**config.mk**
```make
export PLATFORM = ihp-sg13g2
export DESIGN_NAME = ifetch
export DESIGN_NICKNAME = d
export VERILOG_FILES = /design/src/rtl/ifetch_pkg.sv /design/src/rtl/ifetch_queue.sv /design/src/rtl/ifetch.sv
export SDC_FILE = /design/constraint.sdc
export NUM_CORES = 1
export LEC_CHECK = 0
export BUFFER_PORTS_ARGS = -buffer_cell sg13g2_buf_2
export CAP_MARGIN = 15
export CORE_MARGIN = 30
export CORE_UTILIZATION = 50
export DETAILED_ROUTE_END_ITERATION = 12
export GPL_ROUTABILITY_DRIVEN = 0
export PLACE_DENSITY = 0.75
export SLEW_MARGIN = 10
export SYNTH_ARGS = -nofsm -noshare
export SYNTH_HDL_FRONTEND = slang
export SYNTH_SLANG_ARGS = --single-unit
```
**constraint.sdc**
```tcl
create_clock -name CLK -period 3.56 [get_ports CLK]
set_clock_uncertainty 0.2 [all_clocks]
set_input_delay 0.89 -clock CLK [delete_from_list [all_inputs] [get_ports CLK]]
set_output_delay 0.89 -clock CLK [all_outputs]
set_load 0.005 [all_outputs]
```
**src/rtl/ifetch_pkg.sv**
```systemverilog
// Shared types and constants for the instruction fetch stage.
package ifetch_pkg;

  localparam logic [31:0] IFETCH_RESET_PC = 32'h0000_0000;

  typedef struct packed {
    logic [31:0] pc;
    logic [31:0] instr;
  } fetch_entry_t;

  // Width able to hold 0..depth inclusive.
  function automatic int cnt_w(input int depth);
    return $clog2(depth) + 1;
  endfunction

endpackage

```
**src/rtl/ifetch_queue.sv**
```systemverilog
// fetch_queue: synchronous FIFO of fetch entries; flush wins over push.
module fetch_queue
  import ifetch_pkg::*;
#(
  parameter int DEPTH = 4,
  localparam int CW = cnt_w(DEPTH),
  localparam int AW = $clog2(DEPTH)
) (
  input  logic         CLK,
  input  logic         RST,
  input  logic         push_i,
  input  fetch_entry_t push_data_i,
  input  logic         pop_i,
  input  logic         flush_i,
  output fetch_entry_t head_o,
  output logic [CW-1:0] count_o,
  output logic         full_o,
  output logic         empty_o
);

  fetch_entry_t mem_q [DEPTH];
  logic [AW-1:0] rd_ptr_q, rd_ptr_d;
  logic [AW-1:0] wr_ptr_q, wr_ptr_d;
  logic [CW-1:0] count_q, count_d;
  logic          do_push, do_pop;

  assign full_o  = (count_q == CW'(DEPTH));
  assign empty_o = (count_q == '0);
  assign count_o = count_q;
  assign head_o  = mem_q[rd_ptr_q];

  // A full queue may still accept a push when the head leaves in the same cycle.
  assign do_push = push_i && (!full_o || pop_i);
  assign do_pop  = pop_i && !empty_o;

  always_comb begin
    rd_ptr_d = rd_ptr_q;
    wr_ptr_d = wr_ptr_q;
    count_d  = count_q;
    if (flush_i) begin
      rd_ptr_d = '0;
      wr_ptr_d = '0;
      count_d  = '0;
    end else begin
      if (do_push) wr_ptr_d = wr_ptr_q + AW'(1);
      if (do_pop)  rd_ptr_d = rd_ptr_q + AW'(1);
      count_d = count_q + CW'(do_push) - CW'(do_pop);
    end
  end

  always_ff @(posedge CLK) begin
    if (RST) begin
      rd_ptr_q <= '0;
      wr_ptr_q <= '0;
      count_q  <= '0;
    end else begin
      rd_ptr_q <= rd_ptr_d;
      wr_ptr_q <= wr_ptr_d;
      count_q  <= count_d;
    end
  end

  always_ff @(posedge CLK) begin
    if (do_push && !flush_i) mem_q[wr_ptr_q] <= push_data_i;
  end

endmodule

```
**src/rtl/ifetch.sv**
```systemverilog
// Instruction fetch: PC ownership, capped memory requests, redirect flush.
// Optional performance counters are built when IFETCH_PERF_EN is defined.
module ifetch
  import ifetch_pkg::*;
#(
  parameter logic [31:0] RESET_PC = IFETCH_RESET_PC,
  parameter int          QDEPTH   = 4
) (
  input  logic        CLK,
  input  logic        RST,
  output logic        imem_req_valid,
  input  logic        imem_req_ready,
  output logic [29:0] imem_req_addr,
  input  logic        imem_rsp_valid,
  input  logic [31:0] imem_rsp_data,
  output logic        instr_valid,
  input  logic        instr_ready,
  output logic [31:0] instr,
  output logic [31:0] instr_pc,
  output logic [31:0] instr_pcplus4,
  input  logic        redirect,
  input  logic [31:0] redirect_pc
`ifdef IFETCH_PERF_EN
  ,
  output logic [31:0] perf_fetched,
  output logic [31:0] perf_bubbles
`endif
);

  localparam int CW = cnt_w(QDEPTH);
  localparam logic [CW:0] CAP = (CW+1)'(QDEPTH);

  logic [31:0]   fetch_pc_q, fetch_pc_d;
  logic [31:0]   rsp_pc_q, rsp_pc_d;
  logic [CW-1:0] inflight_q, inflight_d;
  logic [CW-1:0] drop_q, drop_d;

  fetch_entry_t  q_head, push_entry;
  logic [CW-1:0] q_count;
  logic          q_full, q_empty;
  logic [CW:0]   occupancy;
  logic          req_fire, rsp_keep, pop;
  logic [31:0]   redirect_base;
  logic          unused_ok;

  assign occupancy      = {1'b0, inflight_q} + {1'b0, q_count};
  assign imem_req_valid = !RST && (occupancy < CAP);
  assign imem_req_addr  = fetch_pc_q[31:2];
  assign req_fire       = imem_req_valid && imem_req_ready;
  assign rsp_keep       = imem_rsp_valid && (drop_q == '0) && !redirect;
  assign pop            = instr_valid && instr_ready;
  assign redirect_base  = {redirect_pc[31:2], 2'b00};
  assign push_entry     = '{pc: rsp_pc_q, instr: imem_rsp_data};

  assign instr_valid   = !q_empty;
  assign instr         = q_head.instr;
  assign instr_pc      = q_head.pc;
  assign instr_pcplus4 = q_head.pc + 32'd4;

  assign unused_ok = ^{redirect_pc[1:0], q_full};

  fetch_queue #(.DEPTH(QDEPTH)) u_queue (
    .CLK         (CLK),
    .RST         (RST),
    .push_i      (rsp_keep),
    .push_data_i (push_entry),
    .pop_i       (pop),
    .flush_i     (redirect),
    .head_o      (q_head),
    .count_o     (q_count),
    .full_o      (q_full),
    .empty_o     (q_empty)
  );

  assign inflight_d = inflight_q + CW'(req_fire) - CW'(imem_rsp_valid);

  always_comb begin
    fetch_pc_d = fetch_pc_q;
    rsp_pc_d   = rsp_pc_q;
    drop_d     = drop_q;
    if (redirect) begin
      fetch_pc_d = redirect_base;
      rsp_pc_d   = redirect_base;
      // Everything still outstanding after this cycle belongs to the old path.
      drop_d     = inflight_d;
    end else begin
      if (req_fire) fetch_pc_d = fetch_pc_q + 32'd4;
      if (rsp_keep) rsp_pc_d = rsp_pc_q + 32'd4;
      if (imem_rsp_valid && (drop_q != '0)) drop_d = drop_q - CW'(1);
    end
  end

  always_ff @(posedge CLK) begin
    if (RST) begin
      fetch_pc_q <= RESET_PC;
      rsp_pc_q   <= RESET_PC;
      inflight_q <= '0;
      drop_q     <= '0;
    end else begin
      fetch_pc_q <= fetch_pc_d;
      rsp_pc_q   <= rsp_pc_d;
      inflight_q <= inflight_d;
      drop_q     <= drop_d;
    end
  end

`ifdef IFETCH_PERF_EN
  logic [31:0] perf_fetched_q, perf_bubbles_q;

  always_ff @(posedge CLK) begin
    if (RST) begin
      perf_fetched_q <= '0;
      perf_bubbles_q <= '0;
    end else begin
      if (pop) perf_fetched_q <= perf_fetched_q + 32'd1;
      if (instr_ready && !instr_valid) perf_bubbles_q <= perf_bubbles_q + 32'd1;
    end
  end

  assign perf_fetched = perf_fetched_q;
  assign perf_bubbles = perf_bubbles_q;
`else
  // No counters in this build.
`endif

endmodule

```
**ihp-sg13g2_excerpts/config.mk**
```make
# Excerpt of ihp-sg13g2/config.mk
# The design's config.mk overrides what is set with ?=.
export DONT_USE_CELLS += \
sg13g2_lgcp_1 \
sg13g2_sighold \
sg13g2_slgcp_1 \
sg13g2_dfrbp_2
export MIN_ROUTING_LAYER    ?= Metal2
export MAX_ROUTING_LAYER    ?= Metal5
```
**ihp-sg13g2_excerpts/tech.lef**
```lef
# Excerpt of ihp-sg13g2/lef/sg13g2_tech.lef
LAYER Metal1
  TYPE ROUTING ;
  DIRECTION HORIZONTAL ;
  PITCH 0.42 ;
  WIDTH 0.16 ;
END Metal1
LAYER Metal2
  TYPE ROUTING ;
  DIRECTION VERTICAL ;
  PITCH 0.48 ;
  WIDTH 0.20 ;
END Metal2
LAYER Metal3
  TYPE ROUTING ;
  DIRECTION HORIZONTAL ;
  PITCH 0.42 ;
  WIDTH 0.20 ;
END Metal3
LAYER Metal4
  TYPE ROUTING ;
  DIRECTION VERTICAL ;
  PITCH 0.48 ;
  WIDTH 0.20 ;
END Metal4
LAYER Metal5
  TYPE ROUTING ;
  DIRECTION HORIZONTAL ;
  PITCH 0.42 ;
  WIDTH 0.20 ;
END Metal5
# Excerpt of ihp-sg13g2/lef/sg13g2_stdcell.lef
SITE CoreSite
  CLASS CORE ;
  SIZE 0.48 BY 3.78 ;
END CoreSite
```
**ihp-sg13g2_excerpts/setRC.tcl**
```tcl
# Excerpt of ihp-sg13g2/setRC.tcl
# kohm/um and pF/um, for estimates until the routed wires are extracted.
set_layer_rc -layer Metal2 -resistance 2.53519E-03 -capacitance 1.69121E-04
set_layer_rc -layer Metal3 -resistance 1.54329E-03 -capacitance 1.82832E-04
set_layer_rc -layer Metal4 -resistance 6.31424E-04 -capacitance 1.66454E-04
set_layer_rc -layer Metal5 -resistance 6.84051E-04 -capacitance 8.57431E-05
set_wire_rc -signal -resistance 2.07259E-03 -capacitance 1.73072E-04
set_wire_rc -clock -resistance 2.48603E-03 -capacitance 1.44812E-04
```
**ihp-sg13g2_excerpts/cells.lib**
```liberty
/* Parts of the Liberty data used for synthesis and timing (excerpt, values as in the source).
   Cells: for some kinds of gate, the type with the most instances after synthesis of the first run.
   It also covers part of the worst setup path after synthesis of the first run. Delay tables are
   given for some arcs of that path, cut to the rows and columns near its slews and loads. Of an
   arc's conditions, only those that set its delay on the path are kept. Further tables are
   examples, with their first few index points only. Other cells, attributes and tables are omitted.
   */
/* ihp-sg13g2/lib/sg13g2_stdcell_typ_1p20V_25C.lib */
library (sg13g2_stdcell_typ_1p20V_25C) {
  delay_model : table_lookup;
  capacitive_load_unit (1,pf);
  leakage_power_unit : "1pW";
  time_unit : "1ns";
  voltage_unit : "1V";
  nom_temperature : 25;
  nom_voltage : 1.2;
  operating_conditions (sg13g2_stdcell_typ_1p20V_25C) {
    process : 1;
    temperature : 25;
    voltage : 1.2;
  }
  power_lut_template (POWER_7x7ds1) {
    variable_1 : input_transition_time;
    variable_2 : total_output_net_capacitance;
  }
  lu_table_template (TIMING_DELAY_7x7ds1) {
    variable_1 : input_net_transition;
    variable_2 : total_output_net_capacitance;
  }
  power_lut_template (passive_POWER_7x1ds1) {
    variable_1 : input_transition_time;
  }
  cell (sg13g2_buf_1) {
    area : 7.2576;
    cell_leakage_power : 110.317;
    pin (X) {
      direction : "output";
      function : "A";
      max_capacitance : 0.3;
    }
    pin (A) {
      direction : "input";
      capacitance : 0.00226339;
    }
  }
  cell (sg13g2_buf_8) {
    area : 23.5872;
    pin (X) {
      direction : "output";
      function : "A";
      max_capacitance : 2.4;
      timing () {
        related_pin : "A";
        timing_sense : positive_unate;
        timing_type : combinational;
        cell_rise (TIMING_DELAY_7x7ds1) {
          index_1 ("0.0186, 0.0966, 0.174");
          index_2 ("0.001, 0.1872");
          values ( \
            "0.0558704, 0.128711", \
            "0.0936785, 0.167695", \
            "0.118276, 0.194256" \
          );
        }
      }
    }
    pin (A) {
      direction : "input";
      capacitance : 0.00856578;
    }
  }
  cell (sg13g2_dfrbpq_1) {
    area : 48.9888;
    cell_leakage_power : 510.516;
    pin (Q) {
      direction : "output";
      function : "IQ";
      max_capacitance : 0.3;
    }
    pin (CLK) {
      direction : "input";
      capacitance : 0.00276968;
      internal_power () {
        rise_power (passive_POWER_7x1ds1) {
          index_1 ("0.0186, 0.0966");
          values ( \
            "0.0110468, 0.0106605" \
          );
        }
      }
    }
    pin (D) {
      direction : "input";
      capacitance : 0.00141962;
    }
    pin (RESET_B) {
      direction : "input";
      capacitance : 0.00508666;
    }
    ff (IQ,IQN) {
      clear : "RESET_B'";
      clocked_on : "CLK";
      next_state : "D";
    }
  }
  cell (sg13g2_mux2_1) {
    area : 18.144;
    cell_leakage_power : 246.339;
    pin (X) {
      direction : "output";
      function : "(!S*A0)+(S*A1)";
      max_capacitance : 0.3;
      internal_power () {
        related_pin : "S";
        rise_power (POWER_7x7ds1) {
          index_1 ("0.0186, 0.0966, 0.174");
          index_2 ("0.001, 0.0234, 0.039");
          values ( \
            "0.00907677, 0.00945737, 0.00948487", \
            "0.00898543, 0.00934673, 0.00940513", \
            "0.00895423, 0.00924473, 0.00930633" \
          );
        }
      }
    }
    pin (A0) {
      direction : "input";
      capacitance : 0.00278055;
    }
    pin (A1) {
      direction : "input";
      capacitance : 0.00288461;
    }
    pin (S) {
      direction : "input";
      capacitance : 0.00505031;
    }
  }
  cell (sg13g2_mux4_1) {
    area : 38.1024;
    pin (X) {
      direction : "output";
      function : "(A0*(!S0*!S1))+(A1*(S0*!S1))+(A2*(!S0*S1))+(A3*(S0*S1))";
      max_capacitance : 0.3;
      timing () {
        related_pin : "S0";
        timing_sense : negative_unate;
        timing_type : combinational;
        when : "(A2 * !A3 * S1)";
        cell_rise (TIMING_DELAY_7x7ds1) {
          index_1 ("0.0186, 0.0966, 0.174");
          index_2 ("0.001, 0.0234, 0.039");
          values ( \
            "0.175779, 0.256402, 0.301511", \
            "0.21308, 0.294029, 0.338883", \
            "0.238237, 0.318773, 0.363891" \
          );
        }
      }
    }
    pin (A0) {
      direction : "input";
      capacitance : 0.0027824;
    }
    pin (A1) {
      direction : "input";
      capacitance : 0.00275974;
    }
    pin (A2) {
      direction : "input";
      capacitance : 0.00278105;
    }
    pin (A3) {
      direction : "input";
      capacitance : 0.00284281;
    }
    pin (S0) {
      direction : "input";
      capacitance : 0.00824878;
    }
    pin (S1) {
      direction : "input";
      capacitance : 0.00501805;
    }
  }
  cell (sg13g2_nand4_1) {
    area : 10.8864;
    pin (Y) {
      direction : "output";
      function : "!(A*B*C*D)";
      max_capacitance : 0.3;
      timing () {
        related_pin : "C";
        timing_sense : negative_unate;
        timing_type : combinational;
        cell_fall (TIMING_DELAY_7x7ds1) {
          index_1 ("0.0186, 0.0966");
          index_2 ("0.001, 0.0234");
          values ( \
            "0.0791897, 0.257114", \
            "0.10484, 0.287102" \
          );
        }
      }
    }
    pin (A) {
      direction : "input";
      capacitance : 0.00287103;
    }
    pin (B) {
      direction : "input";
      capacitance : 0.00301034;
    }
    pin (C) {
      direction : "input";
      capacitance : 0.00302907;
    }
    pin (D) {
      direction : "input";
      capacitance : 0.00299934;
    }
  }
  cell (sg13g2_nor4_2) {
    area : 21.7728;
    pin (Y) {
      direction : "output";
      function : "!(A+B+C+D)";
      max_capacitance : 0.6;
      timing () {
        related_pin : "B";
        timing_sense : negative_unate;
        timing_type : combinational;
        cell_rise (TIMING_DELAY_7x7ds1) {
          index_1 ("0.0966, 0.174");
          index_2 ("0.001, 0.0468");
          values ( \
            "0.131772, 0.407908", \
            "0.148284, 0.429142" \
          );
        }
      }
    }
    pin (A) {
      direction : "input";
      capacitance : 0.00575888;
    }
    pin (B) {
      direction : "input";
      capacitance : 0.00571716;
    }
    pin (C) {
      direction : "input";
      capacitance : 0.00567206;
    }
    pin (D) {
      direction : "input";
      capacitance : 0.00553397;
    }
  }
  cell (sg13g2_xnor2_1) {
    area : 14.5152;
    pin (Y) {
      direction : "output";
      function : "!(A^B)";
      max_capacitance : 0.3;
      timing () {
        related_pin : "B";
        timing_sense : positive_unate;
        timing_type : combinational;
        when : "A";
        cell_fall (TIMING_DELAY_7x7ds1) {
          index_1 ("0.0186, 0.0966, 0.174");
          index_2 ("0.001, 0.0234");
          values ( \
            "0.0719399, 0.16319", \
            "0.103958, 0.197621", \
            "0.124748, 0.219568" \
          );
        }
      }
    }
    pin (A) {
      direction : "input";
      capacitance : 0.00562179;
    }
    pin (B) {
      direction : "input";
      capacitance : 0.00508831;
    }
  }
}
```
; ---- Word-level counts from Yosys, hierarchy flattened
; Memories as Yosys holds them, arrays and structs flattened. A register that Yosys moved wholly into a read port is not among the register bits.
; Index checks and enable logic that the tools add are counted.
; W data, S select, Z words.
[op_classes]
n_addsub = 11
n_mul = 0
n_div = 0
order_cmp = 1
eq_ne = 1
shifts = 0
mux = 10
bitwise = 0
n_reduce_logical = 21
[op_table]
columns = op, n
row1 = $mux W32, 4
row2 = $add A32 B3 Y32 const B, 3
row3 = $logic_and A1 B1 Y1, 9
row4 = $add A3 B1 Y3, 2
row5 = $logic_not A3 Y1, 2
row6 = $mux W3, 2
row7 = $reduce_bool A2 Y1, 3
row8 = $sub A3 B1 Y3, 2
row9 = $add A2 B1 Y2 const B, 2
row10 = $add A3 B3 Y4, 1
row11 = $logic_not A1 Y1, 4
row12 = $lt A4 B3 Y1 const B, 1
row13 = $mux W2, 2
row14 = $eq A3 B3 Y1 const B, 1
row15 = $reduce_bool A3 Y1, 1
row16 = $sub A3 B1 Y3 const B, 1
row17 = $mux W1, 2
row18 = $reduce_or A2 Y1, 1
row19 = $logic_or A1 B1 Y1, 1
[totals]
register_bits = 77
latchBits = 0
ramBits = 256
mem_bits_ro = 0
mem_count = 1
[memory_table]
columns = memory, depth, width, read_ports, rd_ports_with_merged_regs, write_ports, line_no
row1 = u_queue.mem_q, 4, 64, 1, 1, 1, ifetch_queue.sv:21  ; fetch_entry_t mem_q [DEPTH];

; ---- Depth between registers and ports, before layout
; Gate-level depths: netlist of the first run.
[logic_depth]
ltp_word = 8
depth_mapped = 10

; ---- Modules after synthesis
; From an unflattened synthesis of the first run, not the netlist that was laid out.
[unflattened]
hier_cells = 1206
hier_area_um2 = 30093.6
[by_module_without_submodules]
columns = mod, instances, cells_per_inst, area_each_um2
row1 = fetch_queue, 1, 682, 22015.9
row2 = ifetch, 1, 524, 8077.7

; ---- Worst setup path after synthesis of the first run
; No wires, ideal clock.
[synth_timing]
kind = register to output
startpoint = reg (tool-made name)
endpoint = out instr_pcplus4[31]
t_arrival_ns = 1.545
required_time_ns = 2.470
setup_slack_ns = 0.925
stages_incl_launch_ff = 11
cell_sequence = dfrbpq_1 -> buf_16 -> buf_16 -> mux4_1 -> nand4_1 -> nor4_2 -> buf_8 -> and4_1 -> buf_8 -> nand4_1 -> xnor2_1
[synth_rtl]
columns = element, line_no
row1 = "end, declared", ifetch.sv:20  ; output logic [31:0] instr_pcplus4,

; ---- Cells and area after synthesis of the first run, for the excerpt's cell types
[synth_cell_usage]
columns = cell_type, n, area_um2
row1 = dfrbpq_1, 323, 15823.4
row2 = mux2_1, 247, 4481.6
row3 = buf_1, 91, 660.4
row4 = mux4_1, 62, 2362.3
row5 = xnor2_1, 54, 783.8
row6 = nand4_1, 24, 261.3
row7 = buf_8, 3, 70.8
row8 = nor4_2, 2, 43.5
row9 = other types (26), 360, 3476.4
row10 = total, 1166, 27963.5

; ---- Cell delays on the worst setup path before layout of the first run
; No wires, ideal clock.
[synth_path_start]
kind = register to output
launch_clock_arrival_ns = 0.0000
[synth_arcs]
columns = cell_type, pins, edge_in_out, in_slew_ns, load_pF, arc_delay_ns
row1 = dfrbpq_1, CLK to Q, rise to fall, 0.0000, 0.0168, 0.1839
row2 = buf_16, A to X, fall to fall, 0.0597, 0.0634, 0.0938
row3 = buf_16, A to X, fall to fall, 0.0290, 0.0636, 0.0792
row4 = mux4_1, S0 to X, fall to rise, 0.0281, 0.0167, 0.2369
row5 = nand4_1, C to Y, rise to fall, 0.0875, 0.0086, 0.1633
row6 = nor4_2, B to Y, fall to rise, 0.1356, 0.0087, 0.1870
row7 = buf_8, A to X, rise to rise, 0.1418, 0.0323, 0.1207
row8 = and4_1, B to X, rise to rise, 0.0350, 0.0087, 0.1624
row9 = buf_8, A to X, rise to rise, 0.0612, 0.0175, 0.0830
row10 = nand4_1, C to Y, rise to fall, 0.0243, 0.0051, 0.1134
row11 = xnor2_1, B to Y, fall to fall, 0.1005, 0.0050, 0.1218
[synth_capture]
t_arrival_ns = 1.5455
required_time_ns = 2.4700
setup_slack_ns = 0.9245

==> flow_summary_export.csv, run 1 <==
group,metric,value,unit
die,fp.dieW,296,um
detailed_routing,via_count,9775,
pwr,p_sw,1.72,mW
detailed_routing,viasPerCell,5.65,
synth,syn_avg_cell_area,24.0,sq um
die,fp.dieArea,87900,sq um
detailed_routing,drc,0,
worst_setup_path,reg2reg_slack,1.21,ns
cts,clk_path_buf_depth,3,
grt,grt_usage,7.63,%
final_layout,diodes,0,
min_path,min_to,"u_queue.mem_q[3][36]",
pwr,seqPwrFrac,56.4,%
grt,grt_max_degree,9,
pwr,fin_total_pwr,9.94,mW
final_layout,fin_nets,1794,
detailed_routing,drtAntennaViolNets,0,
min_path,hold_class,"reg2reg",
timing,final.period_utilization,94.6,%
timing,fmax,297,MHz
cts,clk_latency,0.32,ns
synth,synthTopCellsByArea,"dfrbpq_1 57%, mux2_1 16%, mux4_1 8.4%",
worst_setup_path,start_kind,"flip-flop",
cts,clock_sinks,323,
cts,clk_pin_slew,0.03,ns
grt,antenna_found_initial,0,
synth,synthCells,1166,
die,nWellTaps,0,
worst_setup_path,crit_buf_inv,5,
grt,grt_pass1_wl,79.7,mm
timing,max_slew.worst_pin.slew,0.476,ns
timing,rsz0062_at_grt,"no",
synth,yosysWarnings,1,
synth,syn-cell-area,28000,sq um
worst_setup_path,worstSetupEndpointType,"primary output",
die,pin_count,198,
final_layout,drive_gt1_share,15.4,%
synth,yosys.area.top_type,"dfrbpq_1",
die,initial_core_util,50.5,%
cts,numCtsBuffers,50,
pwr,p_clk_share,32.6,%
final_layout,nFillCells,2608,
timing,slew_violations,0,
die,core_area,55300,sq um
cts,cts_tree,"done",
timing,setup_slack,0.193,ns
cts,clockRootBuffer,"buf_8",
worst_setup_path,reg2reg_depth,7,
worst_setup_path,path_max_fanout,6,
timing,setup_viol,0,
final_layout,areaGrowthSynthToFinish,22.8,%
detailed_routing,routed_wl,52.5,mm
timing,layout_min_cycle_time,3.37,ns
die,die_h,296,um
synth,synth-seq-area-share,56.6,%
timing,maxSlewHeadroom,81.0,%
detailed_routing,initialDrtViolationCount,332,
grt,grt_pass1_vias,10922,
pwr,ir_drop,3.74,mV
worst_setup_path,worstSetupPathType,"reg2out",
place,dp_hpwl,41.4,mm
die,rows,62,
place,dp_slack,0.243,ns
cts,hold_buffers,0,
final_layout,utilization,62.0,%
pwr,pwr-share-comb,10.9,%
detailed_routing,wl_per_cell,30.4,um
worst_setup_path,r2r-start,"drop_q[0]",
pwr,p_leak,1550,nW
worst_setup_path,max_stage_delay,0.33,ns
flow_run,maxCapViolCount,0,
pwr,p_int,8.22,mW
worst_setup_path,reg2reg_to,"u_queue.mem_q[0][57]",
synth,ys_ff_latch,323,
pwr,p_per_area,290,nW/um^2
outcome,outcome,"complete, no violations",
timing,drv_fanout,0,
cts,h-tree-depth,3,
min_path,hold_start,"u_queue.mem_q[3][36]",
worst_setup_path,cpLargestDelayFamily,"buffers and inverters",
worst_setup_path,cp.required,2.47,ns
timing,finalHoldViolCount,0,
worst_setup_path,critical_path_arrival,2.28,ns
synth,ys_types,34,
grt,overflow,0,
synth,synth_top_area_share,56.6,%
timing,fin_tns_setup,0,ns
detailed_routing,drtPass1Iterations,4,
worst_setup_path,crit_chain,"buf_4 > mux4_1 > nand4_1 > nor4_2 > buf_2 > buf_1 > buf_1 > nand4_1 > xnor2_1 > buf_2",
min_path,worstHoldPathCells,2,
worst_setup_path,cpMaxStageDelayCell,"dfrbpq_1",
place,port-buffer-count,191,
worst_setup_path,cp.depth,10,
pwr,p_sw_share,17.3,%
-- what timing repair did --
| item | in CTS | in global routing |
|---|---|---|
| endpoints found under the setup margin | 5 | 5 |
| pin swaps | 1 | 1 |
| setup buffers | 3 | 1 |
| resized for setup | 0 | 3 |
-- per-stage QoR --
| stage | instance area (sq um) | cells | hold slack, ns |
|---|---|---|---|
| floorplan | 30300 | 1491 | 0.0623 |
| global route | 34300 | 1730 | 0.106 |
| CTS | 34300 | 1729 | 0.0887 |
| finish | 34300 | 1730 | 0.0891 |
| detailed placement | 31800 | 1668 | 0.0815 |
| global placement | 31800 | 1668 | 0.0722 |
-- cell families after synthesis --
group | after synthesis | synth area share (%)
flops | 323 | 56.6
mux | 309 | 24.5
simple gates | 200 | 6.66
buf+inv | 130 | 3.86
compound gates | 114 | 3.80
xor+xnor | 88 | 4.57
other cells | 2 | 0.0519
-- sequential cells by signal, indices dropped and copies added, names as in the netlist, named ones only --
register / count
fetch_pc_q: 30
drop_q: 3
u_queue.count_o: 3
inflight_q: 3
u_queue.wr_ptr_q: 2
u_queue.mem_q: 248
u_queue.rd_ptr_q: 2
rsp_pc_q: 30
-- synthesized netlist by cell type (all sizes together) --
cell    count
a21o        5
a21oi      64
a221oi      2
and2       10
and3        4
and4        7
buf       113
dfrbpq    323
inv        17
mux2      247
mux4       62
nand2      43
nand2b     10
nand3      28
nand3b      3
nand4      24
nor2       30
nor2b       3
nor3       17
nor4       14
o21ai      43
or2         3
or3         2
or4         2
tiehi       1
tielo       1
xnor2      54
xor2       34
-- how the worst max path moves through the flow --
stage | end | slack, ns
4_1_cts | instr_pcplus4[31] | 0.03
2_1_floorplan | instr_pcplus4[31] | 0.92
5_1_grt | instr_pcplus4[31] | 0.02
6_report | instr_pcplus4[22] | 0.19
3_5_place_dp | instr_pcplus4[31] | 0.24
3_3_place_gp | instr_pcplus4[31] | 0.30
-- metal layers --
| layer | GRT usage [%] | wire length [um] |
|---|---|---|
| Metal2 | 17.4 | 27000 |
| Metal5 | 0 | 0 |
| Metal3 | 13.5 | 25400 |
| Metal4 | 0 | 147 |
-- cell type report --
type,count,area (sq um),share of cell area [%]
clock buffer,58,2430,7.09
sequential,323,15800,46.1
tie,327,2370,6.91
multi-input combinational,711,11000,32.2
timing repair buffer,294,2560,7.47
inverter,17,92.5,0.270
-- cells in the final DEF (no fill, tap or decap) --
cell type / n
dfrbpq_1: 323
tiehi: 323
mux2_1: 247
buf_2: 199
buf_1: 88
a21oi_1: 64
mux4_1: 62
xnor2_1: 54
buf_16: 49
nand2_1: 43
o21ai_1: 43
xor2_1: 34
nor2_1: 30
nand3_1: 28
nand4_1: 24
inv_1: 17
nor3_1: 16
nor4_1: 12
buf_8: 11
nand2b_1: 10
and2_1: 10
and4_1: 7
a21o_1: 5
buf_4: 5
and3_1: 4
tielo: 4
or2_1: 3
nand3b_1: 3
nor2b_1: 3
nor4_2: 2
or3_1: 2
or4_1: 2
a221oi_1: 2
nor3_2: 1
-- power groups by stage --
| stage | sequential [mW] | clock, mW | combinational [mW] |
|---|---|---|---|
| 6_report | 5.61 | 3.24 | 1.09 |
| 5_1_grt | 5.64 | 3.40 | 1.20 |
| 4_1_cts | 5.61 | 3.28 | 1.11 |
| 3_5_place_dp | 5.65 | 0 | 1.10 |
| 3_3_place_gp | 5.63 | 0 | 1.09 |
| 2_1_floorplan | 5.57 | 0 | 0.660 |
-- tightest hold or removal path: stages, from the launching register on --
cell	delay, ns
dfrbpq_1	0.18
nand2_1	0.04
o21ai_1	0.04
Note: power is estimated with default switching activity, not from simulation.
==> inputs of run 2 (changes only) <==
--- a/config.mk
+++ b/config.mk
@@ -5,13 +5,13 @@
 export SDC_FILE = /design/constraint.sdc
 export NUM_CORES = 1
 export LEC_CHECK = 0
-export BUFFER_PORTS_ARGS = -buffer_cell sg13g2_buf_2
 export CAP_MARGIN = 15
 export CORE_MARGIN = 30
 export CORE_UTILIZATION = 50
 export DETAILED_ROUTE_END_ITERATION = 12
+export DONT_BUFFER_PORTS = 1
 export GPL_ROUTABILITY_DRIVEN = 0
-export PLACE_DENSITY = 0.75
+export PLACE_DENSITY = 0.71
 export SLEW_MARGIN = 10
 export SYNTH_ARGS = -nofsm -noshare
 export SYNTH_HDL_FRONTEND = slang
==> run 2 against run 1 <==
Net effect: critical path depth fell by 2; sequential power barely moved; first-iteration DRC count rose by 12%; clock-buffer cell count did not move; flip-flop and latch count did not move; critical endpoint is now instr_pcplus4[31].
==> flow_summary_export.csv, run 2 (same netlist as run 1, synthesis figures left out) <==
group,metric,value,unit
detailed_routing,via_count,9046,
final_layout,fin_nets,1613,
pwr,p_int,8.05,mW
final_layout,areaGrowthSynthToFinish,16.8,%
die,pin_count,198,
detailed_routing,wl_per_cell,32.8,um
die,die_h,296,um
final_layout,largest_reg_flops,248,
final_layout,top_regs,"u_queue.mem_q (248), fetch_pc_q (30), rsp_pc_q (30)",
cts,clock_sinks,323,
die,fp.dieW,296,um
pwr,ir_drop,3.22,mV
worst_setup_path,path_max_fanout,8,
timing,fin_tns_setup,0,ns
die,rows,62,
worst_setup_path,cp_common_cell,"buf_1",
die,nWellTaps,0,
worst_setup_path,start_kind,"flip-flop",
die,fp.dieArea,87900,sq um
grt,grt_pass1_wl,77.0,mm
timing,max_slew.worst_pin.slew,0.464,ns
detailed_routing,viasPerCell,5.84,
detailed_routing,drtAntennaViolNets,0,
cts,clk_pin_slew,0.03,ns
die,core_area,55300,sq um
grt,grt_max_degree,12,
timing,final.period_utilization,95.0,%
detailed_routing,initialDrtViolationCount,373,
timing,setup_viol,0,
place,dp_slack,0.317,ns
cts,clk_path_buf_depth,3,
cts,h-tree-depth,3,
place,place_area,30200,sq um
worst_setup_path,crit_chain,"buf_8 > buf_1 > buf_1 > mux4_1 > and2_1 > and4_1 > nand4_1 > xnor2_1",
detailed_routing,drt-metal2-wl,25.3,mm
final_layout,fin_area,32700,sq um
detailed_routing,drtPass1Iterations,4,
detailed_routing,highest_layer,"Metal4",
grt,antenna_found_initial,0,
worst_setup_path,cp.required,2.47,ns
timing,maxSlewHeadroom,81.5,%
timing,layout_min_cycle_time,3.38,ns
pwr,p_per_area,297,nW/um^2
place,dp_hpwl,40.6,mm
flow_run,maxCapViolCount,0,
pwr,p_sw,1.66,mW
worst_setup_path,max_stage_delay,0.32,ns
pwr,p_clk_share,33.6,%
cts,clk_latency,0.32,ns
worst_setup_path,worstSetupEndpointType,"primary output",
final_layout,diodes,0,
cts,numCtsBuffers,50,
outcome,outcome,"complete, no violations",
final_layout,final_cell_mix,"323 x dfrbpq_1, 323 x tiehi, 247 x mux2_1, 93 x buf_1, 64 x a21oi_1",
timing,drv_fanout,0,
final_layout,top_register,"u_queue.mem_q",
pwr,seqPwrFrac,57.7,%
grt,grt_pass1_vias,10043,
pwr,p_sw_share,17.1,%
place,port-buffer-count,0,
final_layout,drive_gt1_share,5.23,%
pwr,pwr-share-comb,8.7,%
min_path,hold_class,"reg2reg",
grt,grt_usage,7.51,%
detailed_routing,drc,0,
grt,overflow,0,
timing,finalHoldViolCount,0,
worst_setup_path,critical_path_arrival,2.29,ns
cts,hold_buffers,0,
worst_setup_path,cpMaxStageDelayCell,"mux4_1",
detailed_routing,routed_wl,50.9,mm
detailed_routing,metal3WireLength,24.9,mm
cts,cts_tree,"done",
final_layout,stdcell_count,1549,
timing,slew_violations,0,
pwr,p_leak,1640,nW
timing,rsz0062_at_grt,"no",
detailed_routing,dr_wl_metal4,681,um
place,dp_cells,1488,
timing,fmax,296,MHz
die,initial_core_util,50.5,%
timing,setup_slack,0.178,ns
cts,clockRootBuffer,"buf_8",
worst_setup_path,worstSetupPathType,"reg2out",
## run 2: changes by cell type in the layout (fill, tap and decap cells not counted)
cell   before  now
buf_2     199   16
buf_8      11   10
buf_4       5    3
buf_1      88   93
## run 2: timing repair
| action | 4_1_cts | 5_1_grt |
|---|---|---|
| gates resized for setup | 1 | 2 |
| hold endpoints to repair | 0 | 0 |
| setup buffers | 2 | 1 |
| endpoints found under the setup margin | 1 | 9 |
| pin swaps | 1 | 1 |
## run 2: cell type report
type | count | area (sq um)
repair buffers | 113 | 887
multi-input cells | 711 | 11000
fillers | 2626 | 22700
inverters | 17 | 92.5
clock buffers | 58 | 2430
tie cells | 327 | 2370
flip-flops and latches | 323 | 15800
## run 2: critical path, delay by kind of cell, from the launching register on
| family | cells | cell delay (ns) |
|---|---|---|
| XOR/XNOR | 1 | 0.15 |
| buffers and inverters | 3 | 0.63 |
| AND/OR/NAND/NOR | 3 | 0.58 |
| flip-flops | 1 | 0.30 |
| multiplexers | 1 | 0.32 |
## run 2: per-layer routing
| layer | up-vias | GRT usage, % |
|---|---|---|
| Metal5 | - | 0 |
| Metal4 | 0 | 0.00960 |
| Metal3 | 94 | 13.3 |
| Metal2 | 4019 | 17.0 |
| Metal1 | 4933 | - |
## run 2: through the flow
step | util (%) | power [mW] | hold WS (ns)
after global placement | 54.6 | 6.49 | 0.0748
after floorplan | - | 6.23 | 0.0623
final | 59.0 | 9.71 | 0.0844
after detailed placement | 54.6 | 6.51 | 0.0819
after CTS | 59.0 | 9.77 | 0.0898
after global routing | 59.0 | 9.99 | 0.103
## run 2: power groups by stage
stage               logic, mW  registers [mW]  clock network, mW
floorplan               0.660            5.57                  0
global placement        0.851            5.64                  0
detailed placement      0.861            5.65                  0
CTS                     0.869            5.61               3.29
global route            0.940            5.64               3.41
finish                  0.847            5.61               3.26
## run 2: worst paths after layout
path / start / endpoint / slack, ns / cells past startpoint
setup / recovery: flip-flop / instr_pcplus4[31] / 0.18 / 8
hold / removal: u_queue.mem_q[2][61] / u_queue.mem_q[2][61] / 0.08 / 2
setup reg to reg: drop_q[0] / u_queue.mem_q[1][57] / 1.37 / 7
hold reg to reg: u_queue.mem_q[2][61] / u_queue.mem_q[2][61] / 0.08 / 2
==> inputs of run 3 (changes only) <==
--- a/config.mk
+++ b/config.mk
@@ -15,4 +15,5 @@
 export SLEW_MARGIN = 10
 export SYNTH_ARGS = -nofsm -noshare
 export SYNTH_HDL_FRONTEND = slang
+export SYNTH_HIERARCHICAL = 1
 export SYNTH_SLANG_ARGS = --single-unit
==> run 3 against run 2 <==
Net effect: power fell by 0.59%; routed wire length up 9.5%; first-iteration DRC count grew 34%; critical path depth grew 2; sequential power about the same; largest power group unchanged.
==> flow_summary_export.csv, run 3 <==
group,metric,value,unit
outcome,outcome,"complete, no violations",
final_layout,drive_gt1_share,6.73,%
worst_setup_path,cpMaxStageDelayCell,"nand4_1",
cts,clk_path_buf_depth,3,
final_layout,largest_reg_flops,256,
timing,layout_min_cycle_time,3.33,ns
worst_setup_path,worstSetupPathType,"reg2out",
grt,grt_pass1_vias,10623,
grt,overflow,0,
die,initial_core_util,50.8,%
pwr,p_int,8.04,mW
pwr,p_leak,1790,nW
final_layout,register_area,16200,sq um
pwr,seqPwrFrac,58.3,%
detailed_routing,via_count,9914,
detailed_routing,viasPerCell,6.07,
die,fp.dieArea,93200,sq um
place,port-buffer-count,0,
worst_setup_path,worstSetupEndpointType,"primary output",
timing,max_slew.worst_pin.slew,0.476,ns
detailed_routing,drc,0,
place,place_area,31600,sq um
cts,clock_sinks,331,
final_layout,areaGrowthSynthToFinish,13.4,%
grt,grt_max_degree,16,
worst_setup_path,start_kind,"flip-flop",
synth,yosysWarnings,4,
worst_setup_path,max_stage_delay,0.30,ns
grt,grt_usage,7.72,%
timing,slew_violations,0,
worst_setup_path,critical_path_arrival,2.24,ns
final_layout,top_regs,"u_queue/mem_q (256), fetch_pc_q (30), rsp_pc_q (30)",
detailed_routing,initialDrtViolationCount,501,
detailed_routing,drtAntennaViolNets,0,
final_layout,diodes,0,
cts,clk_pin_slew,0.03,ns
die,fp.dieW,305,um
timing,finalHoldViolCount,0,
cts,numCtsBuffers,51,
min_path,hold_class,"reg2reg",
pwr,ir_drop,4.05,mV
detailed_routing,wl_per_cell,34.1,um
die,rows,64,
grt,antenna_found_initial,0,
cts,clockRootBuffer,"buf_8",
timing,final.period_utilization,93.5,%
worst_setup_path,crit_chain,"buf_8 > buf_8 > buf_2 > buf_4 > mux4_1 > nand4_1 > nor4_2 > nand4_1 > xnor2_1 > buf_2",
die,die_h,305,um
die,pin_count,198,
final_layout,final_cell_mix,"331 x tiehi, 330 x dfrbpq_1, 254 x mux2_1, 103 x buf_1, 69 x a21oi_1",
final_layout,top_register,"u_queue/mem_q",
pwr,pwr-share-comb,7.8,%
detailed_routing,drtPass1Iterations,4,
worst_setup_path,cpLargestDelayFamily,"simple AND/OR/NAND/NOR gates",
final_layout,final_common_cell,"tiehi",
pwr,p_per_area,283,nW/um^2
pwr,p_clk_share,33.9,%
grt,grt_pass1_wl,82.7,mm
timing,drv_fanout,0,
pwr,p_sw,1.61,mW
final_layout,multi_input_area,11800,sq um
detailed_routing,routed_wl,55.7,mm
cts,clk_latency,0.32,ns
timing,maxSlewHeadroom,81.0,%
cts,cts_tree,"done",
worst_setup_path,crit_buf_inv,5,
place,dp_hpwl,43.9,mm
timing,fmax,300,MHz
worst_setup_path,path_max_fanout,8,
timing,holdWs,0.114,ns
final_layout,nFillCells,2918,
synth,syn_avg_cell_area,25.0,sq um
cts,h-tree-depth,3,
synth,synthCells,1205,
timing,fin_tns_setup,0,ns
die,core_area,59200,sq um
die,nWellTaps,0,
synth,syn-cell-area,30100,sq um
final_layout,fin_area,34100,sq um
pwr,p_sw_share,16.7,%
worst_setup_path,cp.required,2.47,ns
timing,setup_viol,0,
final_layout,fin_nets,1699,
flow_run,maxCapViolCount,0,
[run 3: power by group through the flow]
stage	Combinational, mW	Sequential (mW)	Clock [mW]
2_1_floorplan	0.608	5.61	0
3_3_place_gp	0.760	5.66	0
3_5_place_dp	0.771	5.67	0
4_1_cts	0.779	5.63	3.32
5_1_grt	0.844	5.65	3.45
6_report	0.757	5.63	3.27
[run 3: worst paths after layout]
| check | startpoint | slack, ns | end | depth (start not counted) |
|---|---|---|---|---|
| setup / recovery | flip-flop | 0.23 | instr_pcplus4[31] | 10 |
| hold / removal | u_queue/mem_q[2][16] | 0.11 | u_queue/mem_q[2][16] | 1 |
| setup reg to reg | u_queue/count_o[2] | 1.25 | u_queue/mem_q[2][42] | 8 |
| hold reg to reg | u_queue/mem_q[2][16] | 0.11 | u_queue/mem_q[2][16] | 1 |
[run 3: metrics by stage]
stage               utilization, %  power, mW  instances  setup slack (ns)
floorplan                        -       6.22       1541             0.735
global placement              53.3       6.42       1565            0.0660
detailed placement            53.3       6.44       1565            0.0583
CTS                           57.5       9.73       1628           0.00506
global route                  57.6       9.95       1634         -0.000310
finish                        57.6       9.66       1634             0.230
[run 3: layer usage]
layer | GRT usage, % | vias up | wire [um]
Metal1 | - | 5246 | -
Metal2 | 18.9 | 4539 | 30200
Metal3 | 12.5 | 129 | 24500
Metal4 | 0.178 | 0 | 1010
Metal5 | 0 | - | 0
[run 3: what timing repair did]
| action | CTS | global route |
|---|---|---|
| hold buffers | 0 | 0 |
| gates resized for setup | 4 | 7 |
| hold endpoints to repair | 0 | 0 |
| pin swaps | 3 | 4 |
| endpoints found under the setup margin | 7 | 7 |
| setup buffers | 5 | 6 |
[run 3: final cells by class]
type,count,area share [%]
inverter,28,0.452
tie,339,7.21
multi-input combinational,754,34.7
sequential,331,47.5
clock buffer,58,7.14
timing repair buffer,124,2.92
